<file path="config.mk">
export PLATFORM = asap7
export DESIGN_NAME = vga_timing_gen
export DESIGN_NICKNAME = d
export VERILOG_FILES = /design/src/rtl/vga_pkg.sv /design/src/rtl/tick_divider.sv /design/src/rtl/vga_timing_gen.sv
export SDC_FILE = /design/constraint.sdc
export NUM_CORES = 1
export LEC_CHECK = 0
export ABC_AREA = 1
export BUFFER_PORTS_ARGS = -buffer_cell BUFx4_ASAP7_75t_R
export CAP_MARGIN = 20
export CORE_MARGIN = 1
export CORE_UTILIZATION = 52
export CORNER = BC
export CTS_CLUSTER_DIAMETER = 25
export CTS_CLUSTER_SIZE = 10
export DETAILED_ROUTE_END_ITERATION = 6
export PLACE_DENSITY = 0.86
export REMOVE_ABC_BUFFERS = 1
export SYNTH_ARGS = -nofsm -noshare
export SYNTH_HDL_FRONTEND = slang
export SYNTH_SLANG_ARGS = --single-unit
export TNS_END_PERCENT = 5
</file>
<file path="constraint.sdc">
# times in ps, capacitances in fF
create_clock -name clk -period 217 [get_ports clk]
set_input_delay 32.55 -clock clk [delete_from_list [all_inputs] [get_ports clk]]
set_output_delay 32.55 -clock clk [all_outputs]
set_load 5 [all_outputs]
</file>
<file path="src/rtl/vga_pkg.sv">
// Shared VGA raster timing constants, colours and window helper used by the
// timing generator and by the renderers that consume its raster.
package vga_pkg;

    localparam int VGA_CLK_DIV         = 4;
    localparam int VGA_H_TOTAL         = 800;
    localparam int VGA_H_SYNC          = 96;
    localparam int VGA_H_VIS_START     = 144;
    localparam int VGA_H_VIS_END       = 784;
    localparam int VGA_V_TOTAL         = 525;
    localparam int VGA_V_SYNC          = 2;
    localparam int VGA_V_VIS_START     = 35;
    localparam int VGA_V_VIS_END       = 515;
    localparam int VGA_FRAMES_PER_TICK = 6;

    localparam logic [11:0] BLACK = 12'h000;
    localparam logic [11:0] RED   = 12'hF00;
    localparam logic [11:0] WHITE = 12'hFFF;

    // Height of one stacked row, in raster lines.
    localparam int ROW_HEIGHT = 10;

    // Half-open window test: lo <= val < hi.
    function automatic logic in_range(input logic [9:0] val,
                                      input logic [9:0] lo,
                                      input logic [9:0] hi);
        return (val >= lo) && (val < hi);
    endfunction

endpackage

</file>
<file path="src/rtl/tick_divider.sv">
// Modulo-N event counter: pulses on the enabled cycle in which the count
// wraps from N-1 back to 0.
module tick_divider #(
    parameter int N = 4
) (
    input  logic clk,
    input  logic rst,
    input  logic en,
    output logic pulse
);

    localparam int            W    = (N > 1) ? $clog2(N) : 1;
    localparam logic [W-1:0]  LAST = W'(N - 1);

    logic [W-1:0] count_r;
    logic         wrap_s;

    assign wrap_s = en && (count_r == LAST);

    // Count enabled events, returning to zero after N-1.
    always_ff @(posedge clk) begin
        if (rst) begin
            count_r <= '0;
        end else if (wrap_s) begin
            count_r <= '0;
        end else if (en) begin
            count_r <= count_r + W'(1);
        end else begin
            count_r <= count_r;
        end
    end

    // Gated by rst so the strobe is quiet while held in reset, even for N=1.
    assign pulse = !rst && wrap_s;

endmodule

</file>
<file path="src/rtl/vga_timing_gen.sv">
// VGA raster generator: pixel enable, hCount/vCount walk, zero-skew sync and
// bright, plus per-frame and slow game ticks for sprite motion.
module vga_timing_gen
    import vga_pkg::*;
#(
    parameter int CLK_DIV         = VGA_CLK_DIV,
    parameter int H_TOTAL         = VGA_H_TOTAL,
    parameter int H_SYNC          = VGA_H_SYNC,
    parameter int H_VIS_START     = VGA_H_VIS_START,
    parameter int H_VIS_END       = VGA_H_VIS_END,
    parameter int V_TOTAL         = VGA_V_TOTAL,
    parameter int V_SYNC          = VGA_V_SYNC,
    parameter int V_VIS_START     = VGA_V_VIS_START,
    parameter int V_VIS_END       = VGA_V_VIS_END,
    parameter int FRAMES_PER_TICK = VGA_FRAMES_PER_TICK
) (
    input  logic       clk,
    input  logic       rst,
    output logic [9:0] hCount,
    output logic [9:0] vCount,
    output logic       bright,
    output logic       hSync,
    output logic       vSync,
    output logic       pix_en,
    output logic       frame_tick,
    output logic       game_tick
);

    localparam logic [9:0] H_LAST = 10'(H_TOTAL - 1);
    localparam logic [9:0] V_LAST = 10'(V_TOTAL - 1);
    localparam logic [9:0] H_SW   = 10'(H_SYNC);
    localparam logic [9:0] V_SW   = 10'(V_SYNC);
    localparam logic [9:0] H_VS   = 10'(H_VIS_START);
    localparam logic [9:0] H_VE   = 10'(H_VIS_END);
    localparam logic [9:0] V_VS   = 10'(V_VIS_START);
    localparam logic [9:0] V_VE   = 10'(V_VIS_END);

    logic [9:0] h_cnt_r;
    logic [9:0] v_cnt_r;
    logic [9:0] h_nxt_s;
    logic [9:0] v_nxt_s;
    logic       line_end_s;
    logic       frame_wrap_s;
    logic       game_wrap_s;
    logic       hsync_r;
    logic       vsync_r;
    logic       bright_r;
    logic       frame_tick_r;
    logic       game_tick_r;

    tick_divider #(.N(CLK_DIV)) u_pix_div (
        .clk   (clk),
        .rst   (rst),
        .en    (1'b1),
        .pulse (pix_en)
    );

    assign line_end_s   = pix_en && (h_cnt_r == H_LAST);
    assign frame_wrap_s = line_end_s && (v_cnt_r == V_LAST);

    tick_divider #(.N(FRAMES_PER_TICK)) u_game_div (
        .clk   (clk),
        .rst   (rst),
        .en    (frame_wrap_s),
        .pulse (game_wrap_s)
    );

    // Next raster position; only moves on pixel-enable cycles.
    always_comb begin
        h_nxt_s = h_cnt_r;
        v_nxt_s = v_cnt_r;
        if (frame_wrap_s) begin
            h_nxt_s = 10'd0;
            v_nxt_s = 10'd0;
        end else if (line_end_s) begin
            h_nxt_s = 10'd0;
            v_nxt_s = v_cnt_r + 10'd1;
        end else if (pix_en) begin
            h_nxt_s = h_cnt_r + 10'd1;
        end else begin
            h_nxt_s = h_cnt_r;
        end
    end

    // Counters plus sync/bright decoded from the next position, so every
    // registered output lines up with the count shown in the same cycle.
    always_ff @(posedge clk) begin
        if (rst) begin
            h_cnt_r      <= 10'd0;
            v_cnt_r      <= 10'd0;
            hsync_r      <= 1'b0;
            vsync_r      <= 1'b0;
            bright_r     <= 1'b0;
            frame_tick_r <= 1'b0;
            game_tick_r  <= 1'b0;
        end else begin
            h_cnt_r      <= h_nxt_s;
            v_cnt_r      <= v_nxt_s;
            hsync_r      <= !(h_nxt_s < H_SW);
            vsync_r      <= !(v_nxt_s < V_SW);
            bright_r     <= in_range(h_nxt_s, H_VS, H_VE) && in_range(v_nxt_s, V_VS, V_VE);
            frame_tick_r <= frame_wrap_s;
            game_tick_r  <= game_wrap_s;
        end
    end

    assign hCount     = h_cnt_r;
    assign vCount     = v_cnt_r;
    assign hSync      = hsync_r;
    assign vSync      = vsync_r;
    assign bright     = bright_r;
    assign frame_tick = frame_tick_r;
    assign game_tick  = game_tick_r;

endmodule

</file>
==> flow_summary.html, run 1 <==
<table>
<tr><th>Metric</th><th>Value</th></tr>
<tr><th colspan="2">Worst setup path</th></tr>
<tr><td>CP Data Arrival Time</td><td>~250 ps</td></tr>
<tr><td>Kind of critical path</td><td>flop to flop</td></tr>
<tr><td>Crit path required time</td><td>between 200 and 250 ps</td></tr>
<tr><td>Kind of end point of the critical path</td><td>flop</td></tr>
<tr><td>Crit Path Max Fanout</td><td>6</td></tr>
<tr><td>Reg-to-reg setup timing slack</td><td>-0.6 ps</td></tr>
<tr><td>Startpoint types</td><td>flop</td></tr>
<tr><td>Start point of the critical path</td><td>u_pix_div.count_r[1]$_SDFF_PP0_</td></tr>
<tr><td>Startpoint of the lowest-slack register-to-register path</td><td>u_pix_div.count_r[1]$_SDFF_PP0_</td></tr>
<tr><th colspan="2">Timing</th></tr>
<tr><td>Transition at the pin with the smallest max-transition slack</td><td>around 37 ps</td></tr>
<tr><td>Tcrit/Tclk final</td><td>100%</td></tr>
<tr><td>Unrepaired setup endpoints after global routing</td><td>true</td></tr>
<tr><td>Normalized max-slew margin</td><td>slightly below 90%</td></tr>
<tr><td>Final Hold Violating Endpoints</td><td>0</td></tr>
<tr><td>Hold_ws</td><td>32.9 ps</td></tr>
<tr><td>Upper clock frequency limit</td><td>~4600 MHz</td></tr>
<tr><td>Minimum clock period</td><td>218 ps</td></tr>
<tr><td>Post-route worst setup slack</td><td>-0.623 ps</td></tr>
<tr><td>Clock tree skew after final layout</td><td>3.36 ps</td></tr>
<tr><td>Setup-failing EPs final</td><td>1</td></tr>
<tr><td>Summed negative setup slack over all endpoints</td><td>-0.623 ps</td></tr>
<tr><td>Number of pins with negative max-slew slack in the final report</td><td>0</td></tr>
<tr><th colspan="2">Layout</th></tr>
<tr><td>Final net count</td><td>284</td></tr>
<tr><td>Final standard cell area without fillers</td><td>34.8 sq um</td></tr>
<tr><td>Count of antenna diodes in the layout</td><td>0</td></tr>
<tr><td>Area growth syn-to-layout</td><td>31.9%</td></tr>
<tr><td>Fraction of layout cells with a size suffix above 1</td><td>a little over two fifths</td></tr>
<tr><td>Post-Route Utilization</td><td>between 60% and 70%</td></tr>
<tr><th colspan="2">Logic synthesis</th></tr>
<tr><td>Synthesized netlist cell count</td><td>around 210</td></tr>
<tr><td>Synthesized area divided by synthesized cell count</td><td>0.123 sq um</td></tr>
<tr><td>Fraction of synthesized cell area taken by the top area cell type</td><td>33.2%</td></tr>
<tr><td>Fraction of synthesis flops using an asynchronous set or reset pin</td><td>0%</td></tr>
<tr><td>Main synth FF type</td><td>DFFHQNx1_ASAP7_75t_R</td></tr>
<tr><td>Top-count cell post-synth</td><td>INVx1_ASAP7_75t_R</td></tr>
<tr><td>Flops &amp; latches, synth</td><td>30</td></tr>
<tr><td>Mapped cell area</td><td>26.4 sq um</td></tr>
<tr><td>Synth cell count leaders</td><td>INVx1_ASAP7_75t_R (39), NOR2x1_ASAP7_75t_R (31), DFFHQNx1_ASAP7_75t_R (30)</td></tr>
<tr><td>Dominant cell type by area after synthesis</td><td>DFFHQNx1_ASAP7_75t_R</td></tr>
<tr><td>Number of warning messages in the yosys log</td><td>1</td></tr>
<tr><td>Library cells used by synthesis</td><td>28</td></tr>
<tr><td>Dominant cells by area after synthesis</td><td>DFFHQNx1_ASAP7_75t_R (33%), NOR2x1_ASAP7_75t_R (10%), AOI21x1_ASAP7_75t_R (6.6%)</td></tr>
<tr><td>Portion of the post-synthesis area used by sequential elements</td><td>between 30% and 40%</td></tr>
<tr><th colspan="2">Routing</th></tr>
<tr><td>Routed WL per cell</td><td>approximately 1.3 um</td></tr>
<tr><td>Remaining routing DRC violations</td><td>0</td></tr>
<tr><td>Antenna-violating nets left</td><td>0</td></tr>
<tr><td>Number of DRC markers after the initial detailed-route iteration</td><td>8</td></tr>
<tr><td>Number of vias after detailed routing</td><td>1790</td></tr>
<tr><td>Via-to-Cell Ratio</td><td>5.34</td></tr>
<tr><td>Routed wire length</td><td>442 um</td></tr>
<tr><td>Iteration count of the initial detailed-routing pass</td><td>3</td></tr>
<tr><th colspan="2">Job</th></tr>
<tr><td>Max Cap Violations</td><td>0</td></tr>
<tr><th colspan="2">Floorplan</th></tr>
<tr><td>Die area</td><td>roughly 83 sq um</td></tr>
<tr><td>Row count</td><td>26</td></tr>
<tr><td>Initial core utilization</td><td>53.1%</td></tr>
<tr><td>Placeable core area</td><td>around 50 sq um</td></tr>
<tr><td>Die Wd</td><td>9.12 um</td></tr>
<tr><td>Die height</td><td>9.12 um</td></tr>
<tr><td>Number of top-level design ports</td><td>28</td></tr>
<tr><th colspan="2">Clock network</th></tr>
<tr><td>Clock tree root driver cell</td><td>BUFx2_ASAP7_75t_R</td></tr>
<tr><td>Clock H-tree levels</td><td>2</td></tr>
<tr><td>Worst skew pair latency</td><td>38 ps</td></tr>
<tr><td>Buffers from clock root to sink, at most</td><td>2</td></tr>
<tr><td>Clock transition at the register clock pins on the worst setup and hold paths after CTS</td><td>24 ps</td></tr>
<tr><td>Clock sink count</td><td>30</td></tr>
<tr><td>Number of clock buffers inserted by TritonCTS</td><td>5</td></tr>
<tr><td>CTS hold repair buffers</td><td>0</td></tr>
<tr><td>Clock tree from TritonCTS</td><td>built</td></tr>
<tr><th colspan="2">Power and ir drop</th></tr>
<tr><td>Leakage power summed over all cells</td><td>25.5 nW</td></tr>
<tr><td>Peak supply drop</td><td>about 3900 uV</td></tr>
<tr><td>Ratio of total power to cell area</td><td>~13000 mW/mm^2</td></tr>
<tr><th colspan="2">Global route</th></tr>
<tr><td>Pin count of the biggest net entering global routing</td><td>18</td></tr>
<tr><td>Combined global-route utilization of all metal layers</td><td>under 10%</td></tr>
<tr><td>Overflow after GRT</td><td>0</td></tr>
<tr><td>Via count of the first global-routing pass</td><td>1773</td></tr>
<tr><td>Wire length of the first global-routing pass</td><td>746 um</td></tr>
<tr><th colspan="2">Worst hold path</th></tr>
<tr><td>Classification of the worst-slack hold path</td><td>input port to flop</td></tr>
<tr><td>Origin of the worst min-delay path</td><td>rst</td></tr>
<tr><th colspan="2">Placement</th></tr>
<tr><td>I/O Buffers</td><td>27</td></tr>
<tr><td>RD Place Congestion</td><td>around 0.5</td></tr>
<tr><td>Area after DPL</td><td>approximately 33 sq um</td></tr>
<tr><td>HPWL reported at the end of detailed placement</td><td>359 um</td></tr>
<tr><th colspan="2">Run status</th></tr>
<tr><td>Violations in the final reports</td><td>setup timing</td></tr>
<tr><td>Result of the run</td><td>complete, but fails checks</td></tr>
</table>
## placed cells by master (no fill, tap or decap), types with 2 or more instances in the layout
cell type / instances
XOR2x2_ASAP7_75t_R: 6
NAND3x1_ASAP7_75t_R: 4
NAND2x2_ASAP7_75t_R: 8
INVx1_ASAP7_75t_R: 38
OAI21x1_ASAP7_75t_R: 9
BUFx3_ASAP7_75t_R: 36
NOR3x1_ASAP7_75t_R: 3
AND3x1_ASAP7_75t_R: 5
OA211x2_ASAP7_75t_R: 2
AND4x1_ASAP7_75t_R: 3
AND2x2_ASAP7_75t_R: 11
BUFx4_ASAP7_75t_R: 27
NOR2x1_ASAP7_75t_R: 31
NOR2x2_ASAP7_75t_R: 6
BUFx2_ASAP7_75t_R: 5
NAND2x1_ASAP7_75t_R: 17
AO21x1_ASAP7_75t_R: 5
AOI21x1_ASAP7_75t_R: 15
DFFHQNx1_ASAP7_75t_R: 30
OA21x2_ASAP7_75t_R: 6
INVx2_ASAP7_75t_R: 5
## layout make-up
type | count | area, sq um
Tap cell | 52 | 1.52
Multi-Input combinational cell | 136 | 15.1
Inverter | 45 | 2.17
Fill cell | 257 | 14.9
Timing Repair Buffer | 64 | 6.05
Sequential cell | 30 | 8.75
Clock buffer | 8 | 1.15
## routing by layer
metal,routed length [um],track usage [%],vias up
M2,173,15.0,928
M7,0,0,-
M5,16,2.69,0
M6,0,0,0
M3,226,14.8,55
M1,-,-,786
M4,26,2.62,21
## worst paths after layout
path | to | depth (start not counted)
hold / removal | hSync$_SDFF_PP0_ | 3
hold reg to reg | u_game_div.count_r[0]$_SDFFE_PP0P_ | 2
setup / recovery | bright$_SDFF_PP0_ | 11
setup reg to reg | bright$_SDFF_PP0_ | 11
## logic make-up after synthesis
family | synth area share (%)
simple gates | 37.1
compound gates | 15.5
xor+xnor | 4.31
flops | 33.2
buf+inv | 9.90
## critical path, cell delays in order (launching register included)
cell                  delay, ps
DFFHQNx1_ASAP7_75t_R         47
NOR2x2_ASAP7_75t_R           14
NAND2x2_ASAP7_75t_R          15
NOR2x2_ASAP7_75t_R           13
BUFx3_ASAP7_75t_R            19
NAND3x2_ASAP7_75t_R          17
XOR2x2_ASAP7_75t_R           27
NOR2x1_ASAP7_75t_R           12
OAI21x1_ASAP7_75t_R          12
OAI21x1_ASAP7_75t_R           8
OAI21x1_ASAP7_75t_R          13
NOR2x2_ASAP7_75t_R            8
## what timing repair did
item / in CTS / in global routing
setup buffers: 0 / 6
endpoints found under the setup margin: 2 / 5
pin swaps: 2 / 6
gates resized for setup: 1 / 2
## state kept, by name (all words and copies together), names as in the netlist
| register | cells |
|---|---|
| bright | 1 |
| frame_tick | 1 |
| game_tick | 1 |
| hCount | 10 |
| hSync | 1 |
| u_game_div.count_r | 3 |
| u_pix_div.count_r | 2 |
| vCount | 10 |
| vSync | 1 |
## where the power goes
part	leakage (nW)	switching (mW)	internal, mW
registers	4.94	0.00186	0.209
clock network	0.989	0.0785	0.134
logic	19.6	0.0107	0.00851
total	25.5	0.0911	0.352
## metrics by stage
step                setup slack, ps  std cells  power (mW)
floorplan                     -18.6        211       0.230
global placement              -3.54        321       0.238
detailed placement            -3.61        321       0.238
CTS                          -0.441        329       0.443
global route                  -9.34        335       0.451
finish                       -0.623        335       0.443
Power figures use the tool's default switching activity.
==> run 2, diff against run 1 <==
--- a/config.mk
+++ b/config.mk
@@ -16,6 +16,7 @@
 export DETAILED_ROUTE_END_ITERATION = 6
 export PLACE_DENSITY = 0.86
 export REMOVE_ABC_BUFFERS = 1
+export SKIP_CTS_REPAIR_TIMING = 1
 export SYNTH_ARGS = -nofsm -noshare
 export SYNTH_HDL_FRONTEND = slang
 export SYNTH_SLANG_ARGS = --single-unit
==> flow_summary.html, run 2 (synthesis results as in run 1) <==
<table>
<tr><th>Metric</th><th>Value</th></tr>
<tr><th colspan="2">Global route</th></tr>
<tr><td>Wire length of the first global-routing pass</td><td>746 um (unchanged)</td></tr>
<tr><td>Pin count of the biggest net entering global routing</td><td>18 (unchanged)</td></tr>
<tr><td>Fraction of M2 tracks used by global routing</td><td>14.9% (-0.047 points)</td></tr>
<tr><td>GRT M3 Usage</td><td>14.8% (unchanged)</td></tr>
<tr><td>Overflow after GRT</td><td>0 (unchanged)</td></tr>
<tr><td>Most crowded layer after global routing</td><td>M2</td></tr>
<tr><td>M4 Usage GRT</td><td>2.62% (unchanged)</td></tr>
<tr><td>Via count of the first global-routing pass</td><td>1768 (-0.28%)</td></tr>
<tr><td>Combined global-route utilization of all metal layers</td><td>7.22% (-0.0091 points)</td></tr>
<tr><th colspan="2">Power and ir drop</th></tr>
<tr><td>Int Power</td><td>0.352 mW (about the same)</td></tr>
<tr><td>Sequential group share of total power</td><td>47.7% (about the same)</td></tr>
<tr><td>Leakage power summed over all cells</td><td>24.8 nW (-2.8%)</td></tr>
<tr><td>Final Power</td><td>0.443 mW (about the same)</td></tr>
<tr><td>Sw power</td><td>0.0910 mW (-0.12%)</td></tr>
<tr><td>Sw frac</td><td>20.6% (about the same)</td></tr>
<tr><td>Relative contribution of the clock network to total power</td><td>48.0% (about the same)</td></tr>
<tr><td>Ratio of total power to cell area</td><td>12900 mW/mm^2 (+1.1%)</td></tr>
<tr><td>Logic pwr share</td><td>4.3% (about the same)</td></tr>
<tr><td>Peak supply drop</td><td>3900 uV (about the same)</td></tr>
<tr><th colspan="2">Floorplan</th></tr>
<tr><td>Die area</td><td>83.2 sq um (unchanged)</td></tr>
<tr><td>Placeable core area</td><td>49.7 sq um (unchanged)</td></tr>
<tr><td>Die Wd</td><td>9.12 um (unchanged)</td></tr>
<tr><td>Row count</td><td>26 (unchanged)</td></tr>
<tr><td>Number of top-level design ports</td><td>28 (unchanged)</td></tr>
<tr><td>Die height</td><td>9.12 um (unchanged)</td></tr>
<tr><td>Initial core utilization</td><td>53.1% (unchanged)</td></tr>
<tr><th colspan="2">Layout</th></tr>
<tr><td>Final net count</td><td>281 (-1.1%)</td></tr>
<tr><td>Count of antenna diodes in the layout</td><td>0 (unchanged)</td></tr>
<tr><td>Area growth syn-to-layout</td><td>30.4%</td></tr>
<tr><td>FILL cells</td><td>266 (+3.5%)</td></tr>
<tr><td>Top library cells by usage in the layout, fill and taps aside</td><td>INVx1_ASAP7_75t_R (39), BUFx3_ASAP7_75t_R (34), NOR2x1_ASAP7_75t_R (31), DFFHQNx1_ASAP7_75t_R (30), BUFx4_ASAP7_75t_R (27)</td></tr>
<tr><td>Non-filler cells, final</td><td>332 (-0.90%)</td></tr>
<tr><td>Most common cell after layout, fill and taps aside</td><td>INVx1_ASAP7_75t_R</td></tr>
<tr><td>Fraction of layout cells with a size suffix above 1</td><td>41.4% (-1.3 points)</td></tr>
<tr><th colspan="2">Worst hold path</th></tr>
<tr><td>Classification of the worst-slack hold path</td><td>input port to flop</td></tr>
<tr><td>Origin of the worst min-delay path</td><td>rst</td></tr>
<tr><th colspan="2">Placement</th></tr>
<tr><td>RD Place Congestion</td><td>0.511 (unchanged)</td></tr>
<tr><td>I/O Buffers</td><td>27 (unchanged)</td></tr>
<tr><td>HPWL reported at the end of detailed placement</td><td>359 um (unchanged)</td></tr>
<tr><td>Placed cell count</td><td>321 (unchanged)</td></tr>
<tr><td>Pre-CTS worst setup slack</td><td>-3.61 ps (unchanged)</td></tr>
<tr><th colspan="2">Worst setup path</th></tr>
<tr><td>Kind of end point of the critical path</td><td>flop</td></tr>
<tr><td>Crit Path Max Fanout</td><td>6 (unchanged)</td></tr>
<tr><td>Startpoint of the lowest-slack register-to-register path</td><td>hCount[0]$_SDFF_PP0_</td></tr>
<tr><td>Startpoint types</td><td>flop</td></tr>
<tr><td>Kind of critical path</td><td>flop to flop</td></tr>
<tr><td>Start point of the critical path</td><td>hCount[0]$_SDFF_PP0_</td></tr>
<tr><td>CP Data Arrival Time</td><td>247 ps (about the same)</td></tr>
<tr><td>Crit path required time</td><td>247 ps (about the same)</td></tr>
<tr><th colspan="2">Timing</th></tr>
<tr><td>Tcrit/Tclk final</td><td>99.9% (-0.37 points)</td></tr>
<tr><td>Clock tree skew after final layout</td><td>3.40 ps (+0.0367 ps)</td></tr>
<tr><td>Unrepaired setup endpoints after global routing</td><td>true</td></tr>
<tr><td>Post-route worst setup slack</td><td>0.170 ps (+0.793 ps)</td></tr>
<tr><td>Upper clock frequency limit</td><td>4610 MHz (+0.37%)</td></tr>
<tr><td>Transition at the pin with the smallest max-transition slack</td><td>40.2 ps (+2.89 ps)</td></tr>
<tr><td>Final Hold Violating Endpoints</td><td>0 (unchanged)</td></tr>
<tr><td>Setup-failing EPs final</td><td>0 (-1)</td></tr>
<tr><td>Number of pins with negative max-slew slack in the final report</td><td>0 (unchanged)</td></tr>
<tr><td>Normalized max-slew margin</td><td>87.4% (-0.90 points)</td></tr>
<tr><td>Minimum clock period</td><td>217 ps (-0.793 ps)</td></tr>
<tr><th colspan="2">Job</th></tr>
<tr><td>Max Cap Violations</td><td>0 (unchanged)</td></tr>
<tr><th colspan="2">Routing</th></tr>
<tr><td>Iteration count of the initial detailed-routing pass</td><td>2 (-1)</td></tr>
<tr><td>Routed wire length</td><td>438 um (-0.90%)</td></tr>
<tr><td>Number of vias after detailed routing</td><td>1790 (unchanged)</td></tr>
<tr><td>Remaining routing DRC violations</td><td>0 (unchanged)</td></tr>
<tr><td>Via-to-Cell Ratio</td><td>5.39 (+0.90%)</td></tr>
<tr><td>Antenna-violating nets left</td><td>0 (unchanged)</td></tr>
<tr><td>Routed WL per cell</td><td>1.32 um (about the same)</td></tr>
<tr><td>Number of DRC markers after the initial detailed-route iteration</td><td>12 (+4)</td></tr>
<tr><th colspan="2">Clock network</th></tr>
<tr><td>Clock transition at the register clock pins on the worst setup and hold paths after CTS</td><td>24 ps (about the same)</td></tr>
<tr><td>Buffers from clock root to sink, at most</td><td>2 (unchanged)</td></tr>
<tr><td>Number of clock buffers inserted by TritonCTS</td><td>5 (unchanged)</td></tr>
<tr><td>Clock tree from TritonCTS</td><td>built</td></tr>
<tr><td>Clock sink count</td><td>30 (unchanged)</td></tr>
<tr><td>Clock H-tree levels</td><td>2 (unchanged)</td></tr>
<tr><td>Worst skew pair latency</td><td>38 ps (about the same)</td></tr>
<tr><td>Clock tree root driver cell</td><td>BUFx2_ASAP7_75t_R</td></tr>
<tr><th colspan="2">Run status</th></tr>
<tr><td>Result of the run</td><td>finished clean</td></tr>
</table>
[run 2: cell type report]
type | count | area [sq um] | area share (%)
clock buffer | 8 | 1.15 | 3.35
inverter | 45 | 2.16 | 6.28
multi-input combinational | 136 | 15.1 | 43.8
sequential | 30 | 8.75 | 25.5
tap | 52 | 1.52 | 4.41
timing repair buffer | 61 | 5.73 | 16.7
[run 2: per-layer routing]
layer	vias to the layer above	wire [um]
M7	-	0
M6	0	0
M5	0	16
M4	21	31
M3	67	223
M2	922	167
M1	780	-
[run 2: critical path: stages (launching register included)]
cell and delay (ps):
DFFHQNx1_ASAP7_75t_R 43, NOR2x1_ASAP7_75t_R 14, NAND2x1_ASAP7_75t_R 18, NOR2x2_ASAP7_75t_R 13, BUFx3_ASAP7_75t_R 19, NAND3x2_ASAP7_75t_R 17
XOR2x2_ASAP7_75t_R 27, NOR2x1_ASAP7_75t_R 13, OAI21x1_ASAP7_75t_R 12, OAI21x1_ASAP7_75t_R 8, OAI21x1_ASAP7_75t_R 13, NOR2x2_ASAP7_75t_R 8
[run 2: power by group through the flow]
stage / logic [mW] / clock network (mW) / registers, mW
2_1_floorplan: 0.0101 / 0 / 0.220
3_3_place_gp: 0.0180 / 0 / 0.220
3_5_place_dp: 0.0182 / 0 / 0.220
4_1_cts: 0.0182 / 0.213 / 0.211
5_1_grt: 0.0200 / 0.220 / 0.211
6_report: 0.0192 / 0.212 / 0.211
[run 2: stage by stage]
stage                     TNS (ps)  hold WS [ps]  cell area, sq um  util, %
after global routing         -23.5          31.6              34.4     69.2
after CTS                    -4.11          31.7              34.0     68.6
after detailed placement     -6.46          46.5              32.9     66.2
final                            0          32.4              34.4     69.2
after floorplan              -37.3          27.3              25.9        -
after global placement       -5.97          46.3              32.9     66.2
[run 2: final timing paths]
check                                                          end  slack (ps)  cells past startpoint
worst min register to register  u_game_div.count_r[0]$_SDFFE_PP0P_          48                      2
worst min-delay path                              hSync$_SDFF_PP0_          32                      3
worst max-delay path                             bright$_SDFF_PP0_         0.2                     11
worst max register to register                   bright$_SDFF_PP0_         0.2                     11
==> run 3, diff against run 2 <==
--- a/config.mk
+++ b/config.mk
@@ -8,13 +8,14 @@
 export ABC_AREA = 1
 export BUFFER_PORTS_ARGS = -buffer_cell BUFx4_ASAP7_75t_R
 export CAP_MARGIN = 20
+export CORE_ASPECT_RATIO = 1.1
 export CORE_MARGIN = 1
-export CORE_UTILIZATION = 52
+export CORE_UTILIZATION = 58
 export CORNER = BC
 export CTS_CLUSTER_DIAMETER = 25
 export CTS_CLUSTER_SIZE = 10
 export DETAILED_ROUTE_END_ITERATION = 6
-export PLACE_DENSITY = 0.86
+export PLACE_DENSITY = 0.91
 export REMOVE_ABC_BUFFERS = 1
 export SKIP_CTS_REPAIR_TIMING = 1
 export SYNTH_ARGS = -nofsm -noshare
==> constraint.sdc (replaced) <==
# times in ps, capacitances in fF
create_clock -name clk -period 200 [get_ports clk]
set_input_delay 30 -clock clk [delete_from_list [all_inputs] [get_ports clk]]
set_output_delay 30 -clock clk [all_outputs]
set_load 5 [all_outputs]
==> flow_summary.html, run 3 (synthesis results as in run 1) <==
<table>
<tr><th>Metric</th><th>Value</th></tr>
<tr><th colspan="2">Worst setup path</th></tr>
<tr><td>Most frequent cell on the critical path</td><td>NOR2x1_ASAP7_75t_R</td></tr>
<tr><td>Top Family by Delay on Critical Path</td><td>simple AND/OR/NAND/NOR gates</td></tr>
<tr><td>Start point of the critical path</td><td>hCount[1]$_SDFF_PP0_</td></tr>
<tr><td>Startpoint of the lowest-slack register-to-register path</td><td>hCount[1]$_SDFF_PP0_</td></tr>
<tr><td>CP Data Arrival Time</td><td>250 ps (+3 ps)</td></tr>
<tr><td>Crit path required time</td><td>230 ps (-17 ps)</td></tr>
<tr><td>Kind of end point of the critical path</td><td>flop</td></tr>
<tr><td>Crit Path Max Fanout</td><td>5 (-1)</td></tr>
<tr><td>Startpoint types</td><td>flop</td></tr>
<tr><td>Highest-delay cell along the critical path</td><td>DFFHQNx1_ASAP7_75t_R</td></tr>
<tr><td>Delay contributed by the slowest stage of the critical path</td><td>43 ps (about the same)</td></tr>
<tr><td>Buffers &amp; Inverters on Critical Path</td><td>1 (unchanged)</td></tr>
<tr><td>Kind of critical path</td><td>flop to flop</td></tr>
<tr><td>Cell Chain, Critical Path</td><td>NOR2x1 &gt; NAND2x1 &gt; NOR2x2 &gt; NAND2x2 &gt; BUFx6f &gt; NOR2x1 &gt; NOR2x1 &gt; NOR2x1 &gt; AND2x4 &gt; NAND2x2 &gt; OAI21x1 &gt; NOR2x2</td></tr>
<tr><th colspan="2">Timing</th></tr>
<tr><td>Setup-failing EPs final</td><td>5 (+5)</td></tr>
<tr><td>Number of pins with negative max-slew slack in the final report</td><td>0 (unchanged)</td></tr>
<tr><td>Post-route worst setup slack</td><td>-19.8 ps (-19.9 ps)</td></tr>
<tr><td>Clock tree skew after final layout</td><td>3.09 ps (-0.302 ps)</td></tr>
<tr><td>Tcrit/Tclk final</td><td>110% (+10 points)</td></tr>
<tr><td>Upper clock frequency limit</td><td>4550 MHz (-1.3%)</td></tr>
<tr><td>Normalized max-slew margin</td><td>86.6% (-0.82 points)</td></tr>
<tr><td>Unrepaired setup endpoints after global routing</td><td>true</td></tr>
<tr><td>Minimum clock period</td><td>220 ps (+2.93 ps)</td></tr>
<tr><td>Final Hold Violating Endpoints</td><td>0 (unchanged)</td></tr>
<tr><td>Transition at the pin with the smallest max-transition slack</td><td>42.8 ps (+2.62 ps)</td></tr>
<tr><th colspan="2">Worst hold path</th></tr>
<tr><td>Classification of the worst-slack hold path</td><td>input port to flop</td></tr>
<tr><td>Origin of the worst min-delay path</td><td>rst</td></tr>
<tr><th colspan="2">Job</th></tr>
<tr><td>Max Cap Violations</td><td>0 (unchanged)</td></tr>
<tr><th colspan="2">Routing</th></tr>
<tr><td>Antenna-violating nets left</td><td>0 (unchanged)</td></tr>
<tr><td>Number of vias after detailed routing</td><td>2001 (+12%)</td></tr>
<tr><td>Routed WL per cell</td><td>1.56 um (+18%)</td></tr>
<tr><td>Number of DRC markers after the initial detailed-route iteration</td><td>19 (+7)</td></tr>
<tr><td>Routed wire length</td><td>544 um (+24%)</td></tr>
<tr><td>Iteration count of the initial detailed-routing pass</td><td>3 (+1)</td></tr>
<tr><td>Via-to-Cell Ratio</td><td>5.75 (+6.6%)</td></tr>
<tr><td>Remaining routing DRC violations</td><td>0 (unchanged)</td></tr>
<tr><th colspan="2">Global route</th></tr>
<tr><td>Combined global-route utilization of all metal layers</td><td>8.93% (+1.7 points)</td></tr>
<tr><td>Wire length of the first global-routing pass</td><td>840 um (+13%)</td></tr>
<tr><td>Most crowded layer after global routing</td><td>M3</td></tr>
<tr><td>M4 Usage GRT</td><td>2.40% (-0.22 points)</td></tr>
<tr><td>Overflow after GRT</td><td>0 (unchanged)</td></tr>
<tr><td>GRT M3 Usage</td><td>20.1% (+5.2 points)</td></tr>
<tr><td>Pin count of the biggest net entering global routing</td><td>18 (unchanged)</td></tr>
<tr><td>Fraction of M2 tracks used by global routing</td><td>16.9% (+2.0 points)</td></tr>
<tr><td>Via count of the first global-routing pass</td><td>1952 (+10%)</td></tr>
<tr><th colspan="2">Clock network</th></tr>
<tr><td>Worst skew pair latency</td><td>37 ps (about the same)</td></tr>
<tr><td>Clock sink count</td><td>30 (unchanged)</td></tr>
<tr><td>Number of clock buffers inserted by TritonCTS</td><td>5 (unchanged)</td></tr>
<tr><td>Clock transition at the register clock pins on the worst setup and hold paths after CTS</td><td>21 ps (-3 ps)</td></tr>
<tr><td>Clock tree root driver cell</td><td>BUFx2_ASAP7_75t_R</td></tr>
<tr><td>Clock H-tree levels</td><td>2 (unchanged)</td></tr>
<tr><td>Clock tree from TritonCTS</td><td>built</td></tr>
<tr><td>Buffers from clock root to sink, at most</td><td>2 (unchanged)</td></tr>
<tr><th colspan="2">Layout</th></tr>
<tr><td>Count of antenna diodes in the layout</td><td>0 (unchanged)</td></tr>
<tr><td>Area growth syn-to-layout</td><td>35.4%</td></tr>
<tr><td>Area taken by multi-input logic gates</td><td>15.3 sq um (+1.5%)</td></tr>
<tr><td>Most common cell after layout, fill and taps aside</td><td>BUFx3_ASAP7_75t_R</td></tr>
<tr><td>Register cell area after layout</td><td>8.75 sq um (unchanged)</td></tr>
<tr><td>Fraction of layout cells with a size suffix above 1</td><td>46.3% (+4.9 points)</td></tr>
<tr><td>FILL cells</td><td>186 (-30%)</td></tr>
<tr><td>Post-Route Utilization</td><td>83.0% (+14 points)</td></tr>
<tr><td>Final net count</td><td>300 (+6.8%)</td></tr>
<tr><td>Top library cells by usage in the layout, fill and taps aside</td><td>BUFx3_ASAP7_75t_R (51), INVx1_ASAP7_75t_R (38), DFFHQNx1_ASAP7_75t_R (30), NOR2x1_ASAP7_75t_R (28), BUFx4_ASAP7_75t_R (27)</td></tr>
<tr><th colspan="2">Floorplan</th></tr>
<tr><td>Die Wd</td><td>8.43 um (-7.6%)</td></tr>
<tr><td>Placeable core area</td><td>43.0 sq um (-13%)</td></tr>
<tr><td>Die height</td><td>9.07 um (-0.54%)</td></tr>
<tr><td>Row count</td><td>25 (-3.8%)</td></tr>
<tr><td>Number of top-level design ports</td><td>28 (unchanged)</td></tr>
<tr><td>Initial core utilization</td><td>61.3% (+8.2 points)</td></tr>
<tr><td>Die area</td><td>76.4 sq um (-8.1%)</td></tr>
<tr><th colspan="2">Run status</th></tr>
<tr><td>Result of the run</td><td>complete, but fails checks</td></tr>
<tr><td>Violations in the final reports</td><td>setup timing</td></tr>
<tr><th colspan="2">Placement</th></tr>
<tr><td>HPWL reported at the end of detailed placement</td><td>377 um (+5.2%)</td></tr>
<tr><td>RD Place Congestion</td><td>0.504 (-1.4%)</td></tr>
<tr><td>I/O Buffers</td><td>27 (unchanged)</td></tr>
<tr><th colspan="2">Power and ir drop</th></tr>
<tr><td>Ratio of total power to cell area</td><td>10400 mW/mm^2 (-19%)</td></tr>
<tr><td>Sw power</td><td>0.0898 mW (-1.3%)</td></tr>
<tr><td>Sw frac</td><td>24.1% (+3.5 points)</td></tr>
<tr><td>Leakage power summed over all cells</td><td>27.1 nW (+9.4%)</td></tr>
<tr><td>Logic pwr share</td><td>5.9% (+1.6 points)</td></tr>
<tr><td>Int Power</td><td>0.283 mW (-19%)</td></tr>
<tr><td>Final Power</td><td>0.373 mW (-16%)</td></tr>
<tr><td>Relative contribution of the clock network to total power</td><td>32.6% (-15 points)</td></tr>
<tr><td>Sequential group share of total power</td><td>61.5% (+14 points)</td></tr>
<tr><td>Peak supply drop</td><td>3390 uV (-13%)</td></tr>
</table>
## run 3: area by class of cell
| class | count | share of cell area (%) |
|---|---|---|
| clock buffers | 7 | 1.43 |
| inverters | 45 | 6.09 |
| multi-input cells | 136 | 42.9 |
| flip-flops and latches | 30 | 24.5 |
| well taps | 50 | 4.08 |
| repair buffers | 80 | 21.0 |
## run 3: tightest hold or removal path: stages
cell	delay, ps
BUFx4_ASAP7_75t_R	18
BUFx3_ASAP7_75t_R	23
AOI21x1_ASAP7_75t_R	9
## run 3: metal layers
layer,vias to the layer above,wire (um)
M7,-,0
M6,0,0
M5,0,23
M4,28,33
M3,94,299
M2,1061,187
M1,818,-
## run 3: worst paths after layout
kind	end	slack (ps)	depth (start not counted)
setup / recovery	bright$_SDFF_PP0_	-20	12
hold / removal	hSync$_SDFF_PP0_	33	3
setup reg to reg	bright$_SDFF_PP0_	-20	12
hold reg to reg	u_game_div.count_r[2]$_SDFFE_PP0P_	48	1
## run 3: power by group through the flow
stage	registers, mW	logic [mW]	clock network, mW
after floorplan	0.238	0.0109	0
after global placement	0.238	0.0199	0
after detailed placement	0.238	0.0204	0
after CTS	0.229	0.0204	0.122
after global routing	0.229	0.0228	0.128
final	0.229	0.0221	0.122
## run 3: through the flow
stage	hold WS [ps]	cells	setup WS (ps)	cell area, sq um	TNS [ps]
2_1_floorplan	24.7	211	-35.6	25.9	-124
3_3_place_gp	46.5	336	-15.5	34.3	-58.4
3_5_place_dp	47.0	336	-20.0	34.3	-94.1
4_1_cts	30.8	343	-19.1	34.8	-92.3
5_1_grt	31.3	348	-26.7	35.7	-92.8
6_report	33.0	348	-19.8	35.7	-55.1
